--- src/rtl/ram_port_arb_pkg.sv ---
// Shared definitions for the RAM port arbiter: grant-state encoding and
// round-robin source constants.
package ram_port_arb_pkg;

    typedef enum logic [1:0] {
        GntIdle = 2'd0,
        GntCtrl = 2'd1,
        GntSamp = 2'd2,
        GntHost = 2'd3
    } gnt_e;

    typedef enum logic {
        SrcSamp = 1'b0,
        SrcHost = 1'b1
    } src_e;

    function automatic src_e src_flip(src_e s);
        return (s == SrcSamp) ? SrcHost : SrcSamp;
    endfunction

endpackage

--- src/rtl/ram_port_arb_if.sv ---
// Controller, sample and host handshake signals of the RAM port arbiter.
// master = requesters side, slave = arbiter side.
interface ram_port_arb_if #(
    parameter int unsigned DATA_ADDR_WIDTH = 4,
    parameter int unsigned DATA_WIDTH      = 16
) ();

    logic                       ctrl_en;
    logic [DATA_ADDR_WIDTH-1:0] ctrl_addr;
    logic                       ctrl_rvalid;

    logic                       s_valid;
    logic [DATA_WIDTH-1:0]      s_data;
    logic                       s_ready;

    logic                       h_valid;
    logic                       h_wr;
    logic [DATA_ADDR_WIDTH-1:0] h_addr;
    logic [DATA_WIDTH-1:0]      h_data;
    logic                       h_ready;
    logic                       h_rvalid;
    logic [DATA_WIDTH-1:0]      h_rdata;

    modport master (
        output ctrl_en, ctrl_addr, s_valid, s_data, h_valid, h_wr, h_addr, h_data,
        input  ctrl_rvalid, s_ready, h_ready, h_rvalid, h_rdata
    );

    modport slave (
        input  ctrl_en, ctrl_addr, s_valid, s_data, h_valid, h_wr, h_addr, h_data,
        output ctrl_rvalid, s_ready, h_ready, h_rvalid, h_rdata
    );

endinterface

--- src/rtl/ctrl_sfifo.sv ---
// Two-entry sample FIFO. Caller guarantees no push when full and no pop when empty.
module ctrl_sfifo #(
    parameter int unsigned Width = 16
) (
    input  logic             clk,
    input  logic             rst,
    input  logic             push_i,
    input  logic [Width-1:0] wdata_i,
    input  logic             pop_i,
    output logic [Width-1:0] rdata_o,
    output logic             empty_o,
    output logic             full_o
);

    logic [Width-1:0] mem_q [2];
    logic [Width-1:0] mem_d [2];
    logic             wr_ptr_q, wr_ptr_d;
    logic             rd_ptr_q, rd_ptr_d;
    logic [1:0]       cnt_q, cnt_d;

    always_comb begin
        mem_d    = mem_q;
        wr_ptr_d = wr_ptr_q;
        rd_ptr_d = rd_ptr_q;
        cnt_d    = cnt_q;
        if (push_i) begin
            mem_d[wr_ptr_q] = wdata_i;
            wr_ptr_d        = ~wr_ptr_q;
        end
        if (pop_i) begin
            rd_ptr_d = ~rd_ptr_q;
        end
        case ({push_i, pop_i})
            2'b10:   cnt_d = cnt_q + 2'd1;
            2'b01:   cnt_d = cnt_q - 2'd1;
            default: cnt_d = cnt_q;
        endcase
    end

    always_ff @(posedge clk) begin
        if (rst) begin
            mem_q    <= '{default: '0};
            wr_ptr_q <= 1'b0;
            rd_ptr_q <= 1'b0;
            cnt_q    <= 2'd0;
        end else begin
            mem_q    <= mem_d;
            wr_ptr_q <= wr_ptr_d;
            rd_ptr_q <= rd_ptr_d;
            cnt_q    <= cnt_d;
        end
    end

    assign rdata_o = mem_q[rd_ptr_q];
    assign empty_o = (cnt_q == 2'd0);
    assign full_o  = (cnt_q == 2'd2);

endmodule

--- src/rtl/ram_port_arb.sv ---
// Single-port RAM arbiter: controller reads win outright; buffered samples
// and host accesses share the remaining cycles round-robin.
module ram_port_arb
    import ram_port_arb_pkg::*;
#(
    parameter int unsigned DATA_ADDR_WIDTH = 4,
    parameter int unsigned DATA_WIDTH      = 16,
    parameter int unsigned BUF_LEN         = 16
) (
    input  logic                       clk,
    input  logic                       rst,
    ram_port_arb_if.slave              bus,
    output logic                       ram_en,
    output logic                       ram_wr,
    output logic [DATA_ADDR_WIDTH-1:0] ram_addr,
    output logic [DATA_WIDTH-1:0]      ram_wdata,
    input  logic [DATA_WIDTH-1:0]      ram_rdata,
    output logic [DATA_ADDR_WIDTH-1:0] wptr,
    output logic                       new_in
);

    localparam logic [DATA_ADDR_WIDTH-1:0] WptrLast = DATA_ADDR_WIDTH'(BUF_LEN - 1);

    gnt_e                       gnt_d, gnt_q;
    src_e                       rr_d, rr_q;
    logic [DATA_ADDR_WIDTH-1:0] wptr_d, wptr_q;
    logic                       hrd_d, hrd_q;

    logic                  fifo_push, fifo_pop, fifo_empty, fifo_full;
    logic [DATA_WIDTH-1:0] fifo_head;

    ctrl_sfifo #(
        .Width (DATA_WIDTH)
    ) u_sfifo (
        .clk     (clk),
        .rst     (rst),
        .push_i  (fifo_push),
        .wdata_i (bus.s_data),
        .pop_i   (fifo_pop),
        .rdata_o (fifo_head),
        .empty_o (fifo_empty),
        .full_o  (fifo_full)
    );

    assign bus.s_ready = ~fifo_full;
    assign fifo_push   = bus.s_valid & ~fifo_full;
    assign fifo_pop    = (gnt_d == GntSamp);

    // Grant decision; forced idle under reset so no write can slip through.
    always_comb begin
        gnt_d = GntIdle;
        if (rst) begin
            gnt_d = GntIdle;
        end else if (bus.ctrl_en) begin
            gnt_d = GntCtrl;
        end else if (!fifo_empty && bus.h_valid) begin
            gnt_d = (rr_q == SrcSamp) ? GntSamp : GntHost;
        end else if (!fifo_empty) begin
            gnt_d = GntSamp;
        end else if (bus.h_valid) begin
            gnt_d = GntHost;
        end
    end

    always_comb begin
        ram_en      = 1'b0;
        ram_wr      = 1'b0;
        ram_addr    = '0;
        ram_wdata   = '0;
        bus.h_ready = 1'b0;
        new_in      = 1'b0;
        rr_d        = rr_q;
        wptr_d      = wptr_q;
        hrd_d       = 1'b0;
        unique case (gnt_d)
            GntCtrl: begin
                ram_en   = 1'b1;
                ram_addr = bus.ctrl_addr;
            end
            GntSamp: begin
                ram_en    = 1'b1;
                ram_wr    = 1'b1;
                ram_addr  = wptr_q;
                ram_wdata = fifo_head;
                new_in    = 1'b1;
                rr_d      = src_flip(rr_q);
                wptr_d    = (wptr_q == WptrLast) ? '0 : wptr_q + 1'b1;
            end
            GntHost: begin
                ram_en      = 1'b1;
                ram_wr      = bus.h_wr;
                ram_addr    = bus.h_addr;
                ram_wdata   = bus.h_wr ? bus.h_data : '0;
                bus.h_ready = 1'b1;
                rr_d        = src_flip(rr_q);
                hrd_d       = ~bus.h_wr;
            end
            default: ;
        endcase
    end

    always_ff @(posedge clk) begin
        if (rst) begin
            gnt_q  <= GntIdle;
            rr_q   <= SrcSamp;
            wptr_q <= '0;
            hrd_q  <= 1'b0;
        end else begin
            gnt_q  <= gnt_d;
            rr_q   <= rr_d;
            wptr_q <= wptr_d;
            hrd_q  <= hrd_d;
        end
    end

    // Read valids are masked during reset so an in-flight read is dropped.
    assign bus.ctrl_rvalid = (gnt_q == GntCtrl) & ~rst;
    assign bus.h_rvalid    = (gnt_q == GntHost) & hrd_q & ~rst;
    assign bus.h_rdata     = ram_rdata;
    assign wptr            = wptr_q;

endmodule

--- src/flat_wrapper.sv ---
// flat-port wrapper written by rule: the top's interface ports become plain ports
module ram_port_arb_flat import ram_port_arb_pkg::*;
#(
    parameter int unsigned DATA_ADDR_WIDTH = 4,
    parameter int unsigned DATA_WIDTH      = 16,
    parameter int unsigned BUF_LEN         = 16
)
  (clk, rst, ram_en, ram_wr, ram_addr, ram_wdata, ram_rdata, wptr, new_in, bus_ctrl_en, bus_ctrl_addr, bus_s_valid, bus_s_data, bus_h_valid, bus_h_wr, bus_h_addr, bus_h_data, bus_ctrl_rvalid, bus_s_ready, bus_h_ready, bus_h_rvalid, bus_h_rdata);
  ram_port_arb_if #(.DATA_ADDR_WIDTH(DATA_ADDR_WIDTH), .DATA_WIDTH(DATA_WIDTH)) bus_i ();
  input  logic clk;
  input  logic rst;
  output logic ram_en;
  output logic ram_wr;
  output logic [DATA_ADDR_WIDTH-1:0] ram_addr;
  output logic [DATA_WIDTH-1:0] ram_wdata;
  input  logic [DATA_WIDTH-1:0] ram_rdata;
  output logic [DATA_ADDR_WIDTH-1:0] wptr;
  output logic new_in;
  input wire logic [$bits(bus_i.ctrl_en)-1:0] bus_ctrl_en;
  input wire logic [$bits(bus_i.ctrl_addr)-1:0] bus_ctrl_addr;
  input wire logic [$bits(bus_i.s_valid)-1:0] bus_s_valid;
  input wire logic [$bits(bus_i.s_data)-1:0] bus_s_data;
  input wire logic [$bits(bus_i.h_valid)-1:0] bus_h_valid;
  input wire logic [$bits(bus_i.h_wr)-1:0] bus_h_wr;
  input wire logic [$bits(bus_i.h_addr)-1:0] bus_h_addr;
  input wire logic [$bits(bus_i.h_data)-1:0] bus_h_data;
  output wire logic [$bits(bus_i.ctrl_rvalid)-1:0] bus_ctrl_rvalid;
  output wire logic [$bits(bus_i.s_ready)-1:0] bus_s_ready;
  output wire logic [$bits(bus_i.h_ready)-1:0] bus_h_ready;
  output wire logic [$bits(bus_i.h_rvalid)-1:0] bus_h_rvalid;
  output wire logic [$bits(bus_i.h_rdata)-1:0] bus_h_rdata;
  assign bus_i.ctrl_en = bus_ctrl_en;
  assign bus_i.ctrl_addr = bus_ctrl_addr;
  assign bus_i.s_valid = bus_s_valid;
  assign bus_i.s_data = bus_s_data;
  assign bus_i.h_valid = bus_h_valid;
  assign bus_i.h_wr = bus_h_wr;
  assign bus_i.h_addr = bus_h_addr;
  assign bus_i.h_data = bus_h_data;
  assign bus_ctrl_rvalid = bus_i.ctrl_rvalid;
  assign bus_s_ready = bus_i.s_ready;
  assign bus_h_ready = bus_i.h_ready;
  assign bus_h_rvalid = bus_i.h_rvalid;
  assign bus_h_rdata = bus_i.h_rdata;
  ram_port_arb #(.DATA_ADDR_WIDTH(DATA_ADDR_WIDTH), .DATA_WIDTH(DATA_WIDTH), .BUF_LEN(BUF_LEN)) u_core (.clk(clk), .rst(rst), .bus(bus_i), .ram_en(ram_en), .ram_wr(ram_wr), .ram_addr(ram_addr), .ram_wdata(ram_wdata), .ram_rdata(ram_rdata), .wptr(wptr), .new_in(new_in));
endmodule
--- config.mk ---
export PLATFORM = asap7
export DESIGN_NAME = ram_port_arb_flat
export DESIGN_NICKNAME = d
export VERILOG_FILES = /design/src/rtl/ram_port_arb_pkg.sv /design/src/rtl/ram_port_arb_if.sv /design/src/rtl/ctrl_sfifo.sv /design/src/rtl/ram_port_arb.sv /design/src/flat_wrapper.sv
export SDC_FILE = /design/constraint.sdc
export NUM_CORES = 1
export LEC_CHECK = 0
export ABC_AREA = 0
export BUFFER_PORTS_ARGS = -buffer_cell BUFx2_ASAP7_75t_R
export CAP_MARGIN = 20
export CORE_MARGIN = 1
export CORE_UTILIZATION = 30
export CORNER = BC
export CTS_BUF_LIST = BUFx8_ASAP7_75t_R
export CTS_CLUSTER_SIZE = 10
export DETAILED_ROUTE_END_ITERATION = 6
export PLACE_DENSITY = 0.6
export RECOVER_POWER = 50
export SYNTH_ARGS = -nofsm -noshare
export SYNTH_HDL_FRONTEND = slang
export SYNTH_HIERARCHICAL = 1
export SYNTH_MINIMUM_KEEP_SIZE = 0
export SYNTH_SLANG_ARGS = --single-unit
--- constraint.sdc ---
# times in ps, capacitances in fF
create_clock -name clk -period 274 [get_ports clk]
set_input_delay 13.7 -clock clk [delete_from_list [all_inputs] [get_ports clk]]
set_output_delay 13.7 -clock clk [all_outputs]
set_load 1 [all_outputs]
Word level (Yosys, flattened, before mapping)

Index checks and enable logic that the tools add are counted.

Register bits after elaboration: 44
Input bits: 62

$add $sub $neg: 3
Order comparisons: 3
Equality and inequality tests: 9
Multiplexer cells: 22
Bitwise operators: 12
Reduce and logical (&&, ||, !) cells: 8

Operator list:

| operator                                                                      | count |
|---|---|
| 16-bit 2-to-1 mux                                                             | 5 |
| 32-bit bitwise mux                                                            | 1 |
| 16-bit case mux with 2 select lines                                           | 1 |
| 16-bit demux with 1-bit select                                                | 1 |
| 4-bit case mux with 3 select lines                                            | 1 |
| 2-bit equality test (second input constant)                                   | 5 |
| 2-bit 2-to-1 mux                                                              | 5 |
| 2-bit by 1-bit equality test with 1-bit output (second input constant)        | 3 |
| 1-bit NOT                                                                     | 6 |
| 1-bit 2-to-1 mux                                                              | 5 |
| 4-bit by 1-bit adder with 4-bit output (second input constant)                | 1 |
| 1-bit bitwise AND                                                             | 4 |
| 4-bit equality test (second input constant)                                   | 1 |
| 2-bit >= comparator (second input constant)                                   | 2 |
| 4-bit 2-to-1 mux                                                              | 1 |
| 1-bit NOT with 2-bit output                                                   | 2 |
| 2-bit case mux with 2 select lines                                            | 1 |
| 2-bit OR reduction                                                            | 2 |
| 3-bit OR reduction                                                            | 1 |
| 2-bit by 1-bit adder with 2-bit output (second input constant)                | 1 |
| 1-bit logical AND                                                             | 2 |
| 2-bit logical NOT                                                             | 1 |
| 2-bit by 1-bit less-than comparator with 1-bit output (second input constant) | 1 |
| 1-bit case mux with 2 select lines                                            | 1 |
| other kinds (3)                                                               | 3 |

Longest topological paths before layout

Gate-level depths: netlist of run 1.

Depth after elaboration: 9
Mapped depth: 9
Gate-level depth less buffers: 8

Hierarchy

The synthesis of run 1 kept the hierarchy.

Modules (own cells, without submodules):

| module       | instances | cells an instance | area each (um2) |
|---|---|---|---|
| ctrl_sfifo   | 1         | 183               | 24.130 |
| ram_port_arb | 1         | 95                | 10.643 |

Worst setup path before layout of run 1

OpenSTA, ideal clock, no wires.

Path kind: register -> register
Start point: register u_core.u_sfifo.cnt_q[0]
End point: register u_core.u_sfifo.cnt_q[1]
Setup time: 15.1 ps
Arrival time: 184.3 ps
Data required time: 258.9 ps
Path slack: 74.6 ps
Cell stages (with the launch flop): 9
Path buffers: 2
Period minus slack after synthesis: 199.4 ps
Cells stage by stage: DFFHQNx1 > AND2x2 > INVx1 > OA211x2 > BUFx6f > BUFx6f > NAND3x1 > AND4x1 > AO21x1

Cells in the longest elaborated chain, start to end: 9
Elaborated cells between the ends (all ways): 17
Classes of those cells: 2 x add/sub; 4 x eq/ne; 5 x mux; 2 x bitwise; 4 x reduce/logical

RTL lines:

| item                                                                                         | RTL line           | RTL |
|---|---|---|
| start: declaration                                                                           | ctrl_sfifo.sv:19   | `logic [1:0] cnt_q, cnt_d;` |
| start signal: assignment                                                                     | ctrl_sfifo.sv:50   | `cnt_q <= cnt_d;` |
| 2-bit logical NOT *                                                                          | ctrl_sfifo.sv:55   | `assign empty_o = (cnt_q == 2'd0);` |
| via u_core.fifo_empty                                                                        | ram_port_arb.sv:29 | `logic fifo_push, fifo_pop, fifo_empty, fifo_full;` |
| 1-bit logical NOT                                                                            | ram_port_arb.sv:56 | `end else if (!fifo_empty && bus.h_valid) begin` |
| 1-bit logical AND                                                                            | ram_port_arb.sv:56 |  |
| 2-bit 2-to-1 mux *                                                                           | ram_port_arb.sv:56 |  |
| 2-bit 2-to-1 mux *                                                                           | ram_port_arb.sv:54 | `end else if (bus.ctrl_en) begin` |
| 2-bit 2-to-1 mux *                                                                           | ram_port_arb.sv:52 | `if (rst) begin` |
| 2-bit equality test *                                                                        | ram_port_arb.sv:47 | `assign fifo_pop = (gnt_d == GntSamp);` |
| 2-bit by 1-bit equality test with 1-bit output / 2-bit equality test (equally long branches) | ctrl_sfifo.sv:33   | `case ({push_i, pop_i})` |
| 2-bit case mux with 2 select lines / 2-bit nonzero test (equally long branches)              | n/a                |  |

The timed path passes the listed nets; every way through them passes the cells marked *.
A chain may end at the register's enable or synchronous reset.

Final worst setup path of run 1

Start point: register u_core.u_sfifo.cnt_q[0]
End point: output ram_addr[0]

Cells in the longest elaborated chain, start to end: 8
Elaborated cells between the ends (all ways): 11
Classes of those cells: 3 x eq/ne; 5 x mux; 3 x reduce/logical

RTL lines:

| item                                                                                         | RTL line           | RTL |
|---|---|---|
| 2-bit logical NOT *                                                                          | ctrl_sfifo.sv:55   |  |
| via u_core.fifo_empty                                                                        | ram_port_arb.sv:29 |  |
| 1-bit logical NOT                                                                            | ram_port_arb.sv:56 |  |
| 1-bit logical AND                                                                            | ram_port_arb.sv:56 |  |
| 2-bit 2-to-1 mux *                                                                           | ram_port_arb.sv:56 |  |
| 2-bit 2-to-1 mux *                                                                           | ram_port_arb.sv:54 |  |
| 2-bit 2-to-1 mux *                                                                           | ram_port_arb.sv:52 |  |
| 2-bit equality test / 2-bit by 1-bit equality test with 1-bit output (equally long branches) | ram_port_arb.sv:75 | `unique case (gnt_d)` |
| 4-bit case mux with 3 select lines *                                                         | ram_port_arb.sv:75 |  |
| end: declaration                                                                             | flat_wrapper.sv:14 | `output logic [DATA_ADDR_WIDTH-1:0] ram_addr;` |

Marked as above.

==> summary.md, run 1 <==
| Metric | Value |
|---|---|
| Largest net degree at the start of global routing | `38` |
| Area growth, synth to finish | `19.8%` |
| Period minus WS final | `255 ps` |
| Worst reg2reg startpoint | `u_core/u_sfifo/cnt_q[0]` |
| Hold worst-path end | `u_core/wptr[2]` |
| Commonest non-fill, non-tap cell in the layout | `BUFx2` |
| Clock Path Buffers | `2` |
| # Post-CTS Setup Buffers | `0` |
| Post-synthesis cell area | `~35 um2` |
| Core area | `113 um2` |
| Via count of the first global-routing pass | `between 2000 and 3000` |
| M3 usage | `0.100` |
| Status | `finished, final reports clean` |
| Fin crit share | `0.929` |
| Post-DR vias/cell | `6.41` |
| Hold Path Class | `primary input to flip-flop` |
| Setup TNS | `0 ps` |
| GRT overflow | `0` |
| DRT Pass-1 Iters | `4` |
| Worst EP required | `around 260 ps` |
| Syn_area_per_cell | `0.125 um2` |
| Post-placement setup slack | `60.1 ps` |
| Critical path arrival | `241 ps` |
| Tightest Pin Transition | `just over 200 ps` |
| Unrepaired setup endpoints after global routing | `false` |
| Count of final max-slew check failures | `0` |
| Initial Util | `0.309` |
| M4 Track Usage GR | `0.0194` |
| Yosys Warn Count | `34` |
| Gp weighted congestion | `0.500` |
| Synth top area cells | `DFFHQNx1, OA211x2, NAND2x1` |
| Clk Latency, worst-skew pair | `between 30 and 40 ps` |
| Routed Antenna Nets | `0` |
| IO Port Bufs | `between 70 and 80` |
| Final setup violation count | `0` |
| Final hold violation count | `0` |
| Overall global routing resource usage | `0.0558` |
| Worst R2R End | `u_core/u_sfifo/mem_q[23]` |
| GR Layer Usage M2 | `0.128` |
| Sequential-to-total area share from yosys stat | `0.369` |
| Resized cells post-CTS | `0` |
| Yosys top cell by area | `DFFHQNx1` |
| Antenna Cells | `0` |
| H-tree depth | `2` |
| Reg2reg path depth | `5` |
| Synthesized Nets | `340` |
| Critical path class | `flip-flop to output pin` |
| Max_slew headroom | `0.360` |
| Crit end category | `output pin` |
| Detailed Place HPWL | `537 um` |
| Root Driver | `BUFx8` |
| Die height | `12.8 um` |
| Num CTS Buffers | `5` |
| DRT iter0 DRCs | `just under 60` |
| GRT Max-Usage Layer | `M2` |
| Worst Skew | `about 1.7 ps` |
| Total power divided by cell area | `roughly 18000 nW/um2` |
| Post-route setup slack | `19.4 ps` |
| Wire per inst | `1.78 um` |
| Via count | `2711` |
| Fmax | `3930 MHz` |
| Crit-path max FO | `29` |
| CP Launch Type | `flip-flop` |
| Routed WL | `754 um` |
| Die width | `approximately 13 um` |
| Yosys top cell area share | `0.369` |
| Remaining DRCs | `0` |
| Max VDD drop | `about 0.0045 V` |
| Reg2reg setup slack | `31 ps` |
| Fraction of layout cells with a size suffix above 1 | `0.519` |
| Die footprint | `163 um2` |
| FP Rows | `39` |
| Max_cap viols | `0` |
| Most frequent cells in the layout | `BUFx2, DFFHQNx1, NAND2x1` |
| CTS sink count | `44` |
| Gate Count Post-Synth | `~280` |
| Leak pwr | `25.9 nW` |
| CTS tree | `built` |
| Hold depth | `3` |
| IO Pins | `109` |
| Clk slew on worst S/H paths | `13 ps` |
| Yosys cell types | `27` |
| Hold Path Origin | `rst` |
| Flops & latches, synth | `44` |
| First-pass GRT wire length | `1.19 mm` |
| # nets final | `406` |
-- layout make-up --
type / instances / area, um2
clock buffers: 5 / 0.875
clock inverters: 3 / 0.175
fillers: 574 / 70.9
inverters: 33 / 1.46
multi-input cells: 162 / 16.9
flip-flops and latches: 44 / 12.8
well taps: 78 / 2.27
repair buffers: 98 / 7.19
-- registers in the layout (all words and copies together), names as in the netlist --
name / flops
u_core/gnt_q: 2
u_core/hrd_q: 1
u_core/rr_q: 1
u_core/u_sfifo/cnt_q: 2
u_core/u_sfifo/mem_q: 32
u_core/u_sfifo/rd_ptr_q: 1
u_core/u_sfifo/wr_ptr_q: 1
u_core/wptr: 4
-- timing repair --
item,in CTS,in global routing
setup endpoints to repair,0,0
hold endpoints to repair,35,0
hold buffers,19,0
-- how the worst max path moves through the flow --
stage	slack [ps]	depth (start not counted)	start	endpoint
floorplan	75	8	u_core/u_sfifo/cnt_q[0]	u_core/u_sfifo/cnt_q[1]
global placement	62	6	u_core/u_sfifo/cnt_q[0]	ram_addr[0]
detailed placement	60	6	u_core/u_sfifo/cnt_q[0]	ram_addr[0]
CTS	19	6	u_core/u_sfifo/cnt_q[0]	ram_addr[0]
global route	11	6	u_core/u_sfifo/cnt_q[0]	ram_addr[0]
finish	19	6	u_core/u_sfifo/cnt_q[0]	ram_addr[0]
-- routing by layer --
layer,share of wire,routed length [um]
M3,0.44,334
M5,0.066,50
M4,0.081,61
M7,0,0
M2,0.41,307
M6,0,0
-- Yosys cell counts --
| cell | instances |
|---|---|
| AND2x2 | 10 |
| AND3x1 | 5 |
| AND4x1 | 1 |
| AO21x1 | 22 |
| AO222x2 | 3 |
| AO32x1 | 17 |
| AOI211x1 | 1 |
| BUFx12f | 1 |
| BUFx2 | 30 |
| BUFx3 | 2 |
| BUFx6f | 6 |
| DFFHQNx1 | 44 |
| INVx1 | 32 |
| INVx2 | 1 |
| NAND2x1 | 34 |
| NAND2x2 | 2 |
| NAND3x1 | 1 |
| NOR2x2 | 1 |
| NOR3x1 | 1 |
| OA211x2 | 33 |
| OA21x2 | 20 |
| OR2x4 | 1 |
| OR3x1 | 3 |
| OR4x1 | 2 |
| OR4x2 | 1 |
| XNOR2x2 | 3 |
| XOR2x2 | 1 |
-- worst max-delay path: stages, from the launching register on --
cell and delay (ps):
DFFHQNx1 50, AND2x2 23, INVx1 10, OA211x2 55, AO32x1 36, AO21x1 16
BUFx2 14
-- logic make-up after synthesis --
family,Yosys count,share of synthesized area
AO/OA/AOI/OAI,96,0.302
buffers and inverters,72,0.143
AND/OR/NAND/NOR,62,0.168
flip-flops,44,0.369
XOR/XNOR,4,0.0184
-- power breakdown --
part | total [mW] | switching, mW | internal, mW
logic | 0.257 | 0.114 | 0.143
clock network | 0.170 | 0.0832 | 0.0867
registers | 0.316 | 0.0224 | 0.293
-- through the flow --
stage / area [um2] / utilization / power (mW) / hold WS (ps) / cells
5_1_grt: 41.7 / 0.370 / 0.767 / 6.41 / 423
4_1_cts: 41.8 / 0.371 / 0.745 / 4.82 / 423
3_3_place_gp: 39.4 / 0.350 / 0.572 / 27.4 / 396
2_1_floorplan: 34.8 / - / 0.548 / 19.3 / 278
6_report: 41.7 / 0.370 / 0.743 / 5.45 / 423
3_5_place_dp: 39.4 / 0.350 / 0.573 / 27.4 / 396
Power figures use the tool's default switching activity.
==> run 2, diff against run 1 <==
Settings changed: CTS_BUF_LIST BUFx8_ASAP7_75t_R to default.
==> run 2 against run 1 <==
Count of clock-buffer cells in the layout is 2 higher. Final area is 0.21% lower. Combinational power hardly changed. Die area stayed put. Register-to-register slack worse by 4 ps. Sequential cell count stayed put. Worst hold slack worse by 2.9 ps. Largest power group unchanged. Critical path depth stayed put. Largest cell class unchanged. Clock skew is 0.54 ps higher.
==> summary.md, run 2 (synthesis gave the netlist of run 1 again) <==
| Metric | Value |
|---|---|
| Status | `finished, final reports clean` |
| Crit end category | `output pin` |
| Fin crit share | `0.955 (+0.0258)` |
| Die footprint | `163 um2 (unchanged)` |
| Period minus WS final | `262 ps (+7.08 ps)` |
| Routed WL | `755 um (+0.13%)` |
| Via count | `2742 (+1.1%)` |
| Antenna Cells | `0 (unchanged)` |
| Clk Latency, worst-skew pair | `42 ps (+6 ps)` |
| FF/Latch Area | `12.8 um2 (unchanged)` |
| Net Sw Frac | `0.297 (+0.00192)` |
| Clock Path Buffers | `2 (unchanged)` |
| Num CTS Buffers | `5 (unchanged)` |
| Sw power | `216 uW (-1.6%)` |
| Clock share of power | `0.213 (-0.016)` |
| Remaining DRCs | `0 (unchanged)` |
| CP Cell Sequence | `AND2x2 > INVx1 > OA211x2 > AO32x1 > AO21x1 > BUFx2` |
| Worst R2R End | `u_core/u_sfifo/mem_q[18]` |
| Resized cells post-CTS | `0 (unchanged)` |
| Max VDD drop | `0.00416 V (-8.4%)` |
| Overall global routing resource usage | `0.0560 (+0.000256)` |
| Largest stage delay, worst path | `55 ps (about the same)` |
| GRT overflow | `0 (unchanged)` |
| Int Pwr | `510 uW (-2.5%)` |
| Gp weighted congestion | `0.500 (unchanged)` |
| Fmax | `3820 MHz (-2.7%)` |
| Crit-path max FO | `29 (unchanged)` |
| Reg2reg path depth | `5 (unchanged)` |
| Tot Pwr | `726 uW (-2.3%)` |
| Most frequent cells in the layout | `BUFx2, DFFHQNx1, NAND2x1` |
| Largest net degree at the start of global routing | `38 (unchanged)` |
| Comb pwr share | `0.354 (+0.008)` |
| Die width | `12.8 um (unchanged)` |
| CP max-delay cell | `OA211x2` |
| Via count of the first global-routing pass | `2559 (+0.39%)` |
| Critical path arrival | `248 ps (+7 ps)` |
| Clk slew on worst S/H paths | `19 ps (+6 ps)` |
| FP Rows | `39 (unchanged)` |
| Fraction of layout cells with a size suffix above 1 | `0.523 (+0.00428)` |
| Tightest Pin Transition | `206 ps (+1.33 ps)` |
| Final hold violation count | `0 (unchanged)` |
| Count of final max-slew check failures | `0 (unchanged)` |
| Flop pwr share | `0.432 (+0.007)` |
| DRT iter0 DRCs | `73 (+26%)` |
| Multi-input gate area | `16.9 um2 (unchanged)` |
| Initial Util | `0.309 (unchanged)` |
| CP Launch Type | `flip-flop` |
| Most flop-heavy register | `u_core/u_sfifo/mem_q` |
| Leak pwr | `25.8 nW (-0.44%)` |
| Hold Path Origin | `bus_s_data[7]` |
| Hold depth | `3 (unchanged)` |
| CTS sink count | `44 (unchanged)` |
| H-tree depth | `2 (unchanged)` |
| Filler cell count | `578 (+0.70%)` |
| Setup TNS | `0 ps (unchanged)` |
| Area growth, synth to finish | `19.6%` |
| Max_slew headroom | `0.355 (-0.00417)` |
| Core area | `113 um2 (unchanged)` |
| Hold worst-path end | `u_core/u_sfifo/mem_q[23]` |
| First-pass GRT wire length | `1.19 mm (+0.59%)` |
| Post-placement setup slack | `60.1 ps (unchanged)` |
| Unrepaired setup endpoints after global routing | `false` |
| # nets final | `407 (+0.25%)` |
| CTS tree | `built` |
| Hold Path Class | `primary input to flip-flop` |
| Routed Antenna Nets | `0 (unchanged)` |
| IO Port Bufs | `76 (unchanged)` |
| Die height | `12.8 um (unchanged)` |
| Post-DR vias/cell | `6.47 (+0.90%)` |
| Reg2reg setup slack | `27 ps (-4 ps)` |
| IO Pins | `109 (unchanged)` |
| # Post-CTS Setup Buffers | `0 (unchanged)` |
| Worst path bufs/invs | `2 (unchanged)` |
| Worst reg2reg startpoint | `u_core/u_sfifo/cnt_q[0]` |
| Worst EP required | `260 ps (about the same)` |
| Family with the most delay on the worst path | `compound AO/OA/AOI/OAI gates` |
| Detailed Place HPWL | `537 um (unchanged)` |
| Total power divided by cell area | `17500 nW/um2 (-2.0%)` |
| CTS Hold Bufs | `20 (+1)` |
| Max reg flops | `32 (unchanged)` |
| Commonest non-fill, non-tap cell in the layout | `BUFx2` |
| Root Driver | `BUFx4` |
| Final setup violation count | `0 (unchanged)` |
| Fin util | `0.369 (-0.000777)` |
| Worst Skew | `2.27 ps (+0.544 ps)` |
| Post-route setup slack | `12.3 ps (-7.08 ps)` |
| DRT Pass-1 Iters | `4 (unchanged)` |
| Max_cap viols | `0 (unchanged)` |
| Critical path class | `flip-flop to output pin` |
| Wire per inst | `1.78 um (-0.10%)` |
## run 2: power by group through the flow
| stage | combinational (mW) | sequential (mW) | clock, mW |
|---|---|---|---|
| 4_1_cts | 0.258 | 0.314 | 0.157 |
| 6_report | 0.257 | 0.314 | 0.155 |
| 2_1_floorplan | 0.227 | 0.321 | 0 |
| 5_1_grt | 0.271 | 0.315 | 0.165 |
| 3_5_place_dp | 0.250 | 0.324 | 0 |
| 3_3_place_gp | 0.249 | 0.323 | 0 |
## run 2: how the worst max path moves through the flow
stage                            start                 endpoint  slack [ps]  cells past startpoint
4_1_cts        u_core/u_sfifo/cnt_q[0]              ram_addr[0]          12                      6
3_3_place_gp   u_core/u_sfifo/cnt_q[0]              ram_addr[0]          62                      6
3_5_place_dp   u_core/u_sfifo/cnt_q[0]              ram_addr[0]          60                      6
2_1_floorplan  u_core/u_sfifo/cnt_q[0]  u_core/u_sfifo/cnt_q[1]          75                      8
5_1_grt        u_core/u_sfifo/cnt_q[0]              ram_addr[0]           2                      6
6_report       u_core/u_sfifo/cnt_q[0]              ram_addr[0]          12                      6
## run 2: cell type report
class	instances	area share
clock buffers	7	0.0196
clock inverters	1	0.00175
inverters	33	0.0351
multi-input cells	162	0.406
flip-flops and latches	44	0.309
well taps	78	0.0547
repair buffers	99	0.175
## run 2: per-stage QoR
stage	cells	cell area (um2)	hold WS, ps
CTS	424	41.7	1.88
global route	424	41.6	0.734
floorplan	278	34.8	19.3
finish	424	41.6	2.54
detailed placement	396	39.4	27.4
global placement	396	39.4	27.4
## run 2: worst min-delay path: stages
cell	delay, ps
BUFx2	10
BUFx2	13
OA211x2	21
## run 2: layer usage
layer,vias to the layer above,GRT usage,wire [um],part of all wire
M1,1086,-,-,-
M2,1404,0.127,304,0.40
M3,171,0.102,332,0.44
M4,81,0.0194,68,0.090
M5,0,0.0281,50,0.066
M6,0,0,0,0
M7,-,0,0,0
==> run 3, diff against run 2 <==
Settings changed: CORE_ASPECT_RATIO from default to 1.1.
==> run 3 against run 2 <==
Sequential share of layout area is essentially flat. Via count shrank 1.7%. Power shrank 2.4%. First-iteration DRC count shrank 9.6%. Count of clock-buffer cells in the layout grew 1. Worst hold slack gained 0.20 ps. Largest power group unchanged. Critical path type unchanged. Global-route usage is essentially flat. Largest cell class unchanged. Core utilization shrank 0.077 points. Critical endpoint unchanged.
==> summary.md, run 3 (synthesis gave the netlist of run 1 again) <==
| Metric | Value |
|---|---|
| Worst path bufs/invs | `2 (unchanged)` |
| Critical path class | `flip-flop to output pin` |
| IO Pins | `109 (unchanged)` |
| Clk slew on worst S/H paths | `19 ps (about the same)` |
| CP Cell Sequence | `AND2x2 > INVx1 > OA211x2 > AO32x1 > AO21x1 > BUFx2` |
| Worst EP required | `260 ps (about the same)` |
| Num CTS Buffers | `5 (unchanged)` |
| Remaining DRCs | `0 (unchanged)` |
| Die width | `12.3 um (-3.9%)` |
| Fmax | `3780 MHz (-0.96%)` |
| FP Rows | `41 (+5.1%)` |
| Worst Skew | `1.55 ps (-0.718 ps)` |
| Routed WL | `777 um (+2.9%)` |
| Max VDD drop | `0.00428 V (+2.8%)` |
| H-tree depth | `2 (unchanged)` |
| Setup TNS | `0 ps (unchanged)` |
| Gp weighted congestion | `0.525 (+5.0%)` |
| Critical path arrival | `251 ps (+3 ps)` |
| Status | `finished, final reports clean` |
| FF/Latch Area | `12.8 um2 (unchanged)` |
| Tightest Pin Transition | `150 ps (-56.4 ps)` |
| CTS tree | `built` |
| Most frequent cells in the layout | `BUFx2, DFFHQNx1, NAND2x1` |
| Clk Latency, worst-skew pair | `41 ps (about the same)` |
| Largest net degree at the start of global routing | `38 (unchanged)` |
| Most flop-heavy register | `u_core/u_sfifo/mem_q` |
| IO Port Bufs | `76 (unchanged)` |
| Max_slew headroom | `0.532 (+0.176)` |
| # nets final | `408 (+0.25%)` |
| DRT Pass-1 Iters | `2 (-2)` |
| Wire per inst | `1.81 um (+1.7%)` |
| Fin crit share | `0.964 (+0.00922)` |
| Root Driver | `BUFx4` |
| Commonest non-fill, non-tap cell in the layout | `BUFx2` |
| Area growth, synth to finish | `19.7%` |
| Antenna Cells | `0 (unchanged)` |
| Tot Pwr | `709 uW (-2.4%)` |
| First-pass GRT wire length | `1.19 mm (-0.25%)` |
| Unrepaired setup endpoints after global routing | `false` |
| Fin util | `0.369 (-0.000770)` |
| Die footprint | `163 um2 (about the same)` |
| Fraction of layout cells with a size suffix above 1 | `0.524 (+0.00137)` |
| GRT overflow | `0 (unchanged)` |
| Filler cell count | `579 (+0.17%)` |
| Final setup violation count | `0 (unchanged)` |
| Routed Antenna Nets | `0 (unchanged)` |
| Hold Path Class | `primary input to flip-flop` |
| CTS sink count | `44 (unchanged)` |
| Detailed Place HPWL | `555 um (+3.4%)` |
| Family with the most delay on the worst path | `compound AO/OA/AOI/OAI gates` |
| DRT iter0 DRCs | `66 (-9.6%)` |
| Largest stage delay, worst path | `55 ps (about the same)` |
| Overall global routing resource usage | `0.0565 (+0.000449)` |
| Crit end category | `output pin` |
| Via count of the first global-routing pass | `2534 (-0.98%)` |
| Leak pwr | `25.6 nW (-0.69%)` |
| Post-DR vias/cell | `6.28 (-2.9%)` |
| Crit-path max FO | `29 (unchanged)` |
| Via count | `2695 (-1.7%)` |
| Core area | `113 um2 (+0.35%)` |
| Count of final max-slew check failures | `0 (unchanged)` |
| Period minus WS final | `264 ps (+2.53 ps)` |
| Final hold violation count | `0 (unchanged)` |
| CP max-delay cell | `OA211x2` |
| Clock Path Buffers | `2 (unchanged)` |
| Die height | `13.3 um (+4.1%)` |
| CP Launch Type | `flip-flop` |
| Initial Util | `0.308 (-0.00107)` |
| Max_cap viols | `0 (unchanged)` |
| Multi-input gate area | `16.9 um2 (unchanged)` |
| Reg2reg setup slack | `42 ps (+15 ps)` |
| Max reg flops | `32 (unchanged)` |
| Total power divided by cell area | `17000 nW/um2 (-2.5%)` |
## run 3: changes by cell type in the layout (fill, tap and decap cells not counted), sizes merged
cell	before	now
INV	34	33
BUF	106	108
## run 3: final timing paths
| kind | cells after the start | end | start |
|---|---|---|---|
| setup / recovery | 6 | ram_addr[0] | u_core/u_sfifo/cnt_q[0] |
| hold / removal | 3 | u_core/u_sfifo/mem_q[15] | bus_s_data[15] |
| setup reg to reg | 7 | u_core/u_sfifo/mem_q[27] | u_core/u_sfifo/cnt_q[0] |
| hold reg to reg | 1 | u_core/rr_q | u_core/rr_q |
## run 3: final cells by class
class / count / share of cell area
multi-input cells: 162 / 0.405
flip-flops and latches: 44 / 0.308
repair buffers: 100 / 0.176
well taps: 82 / 0.0574
inverters: 33 / 0.0350
clock buffers: 8 / 0.0186
## run 3: per-stage QoR
stage               hold WS (ps)  instance area (um2)  setup slack (ps)  instances
global route                1.29                 41.6              1.67        429
global placement            27.4                 39.6              58.4        401
detailed placement          27.4                 39.6              55.4        401
floorplan                   19.3                 34.8              74.6        278
finish                      2.74                 41.6              9.80        429
CTS                         2.38                 41.8              8.21        429
## run 3: timing repair
item / 4_1_cts / 5_1_grt
setup buffers: 0 / 0
endpoints found under the setup margin: 0 / 1
hold endpoints to repair: 36 / 0
hold buffers: 20 / 0
gates resized for setup: 0 / 0
## run 3: power breakdown
group / internal [mW] / switching (mW) / total, mW
sequential: 0.292 / 0.0244 / 0.316
clock: 0.0620 / 0.0771 / 0.139
combinational: 0.141 / 0.113 / 0.253
## run 3: routing by layer
layer,wire [um],share of wire,vias to the layer above,track usage
M1,-,-,1088,-
M2,302,0.39,1378,0.124
M3,347,0.45,164,0.106
M4,83,0.11,61,0.0248
M5,42,0.054,4,0.0225
M6,0,0,0,0.00115
M7,0,0,-,0
## run 3: worst register-to-register path, delay by kind of cell (launching register included)
kind            cells  stage delay [ps]
buf+inv             2               49
compound gates      1               27
simple gates        4              103
flops               1               53
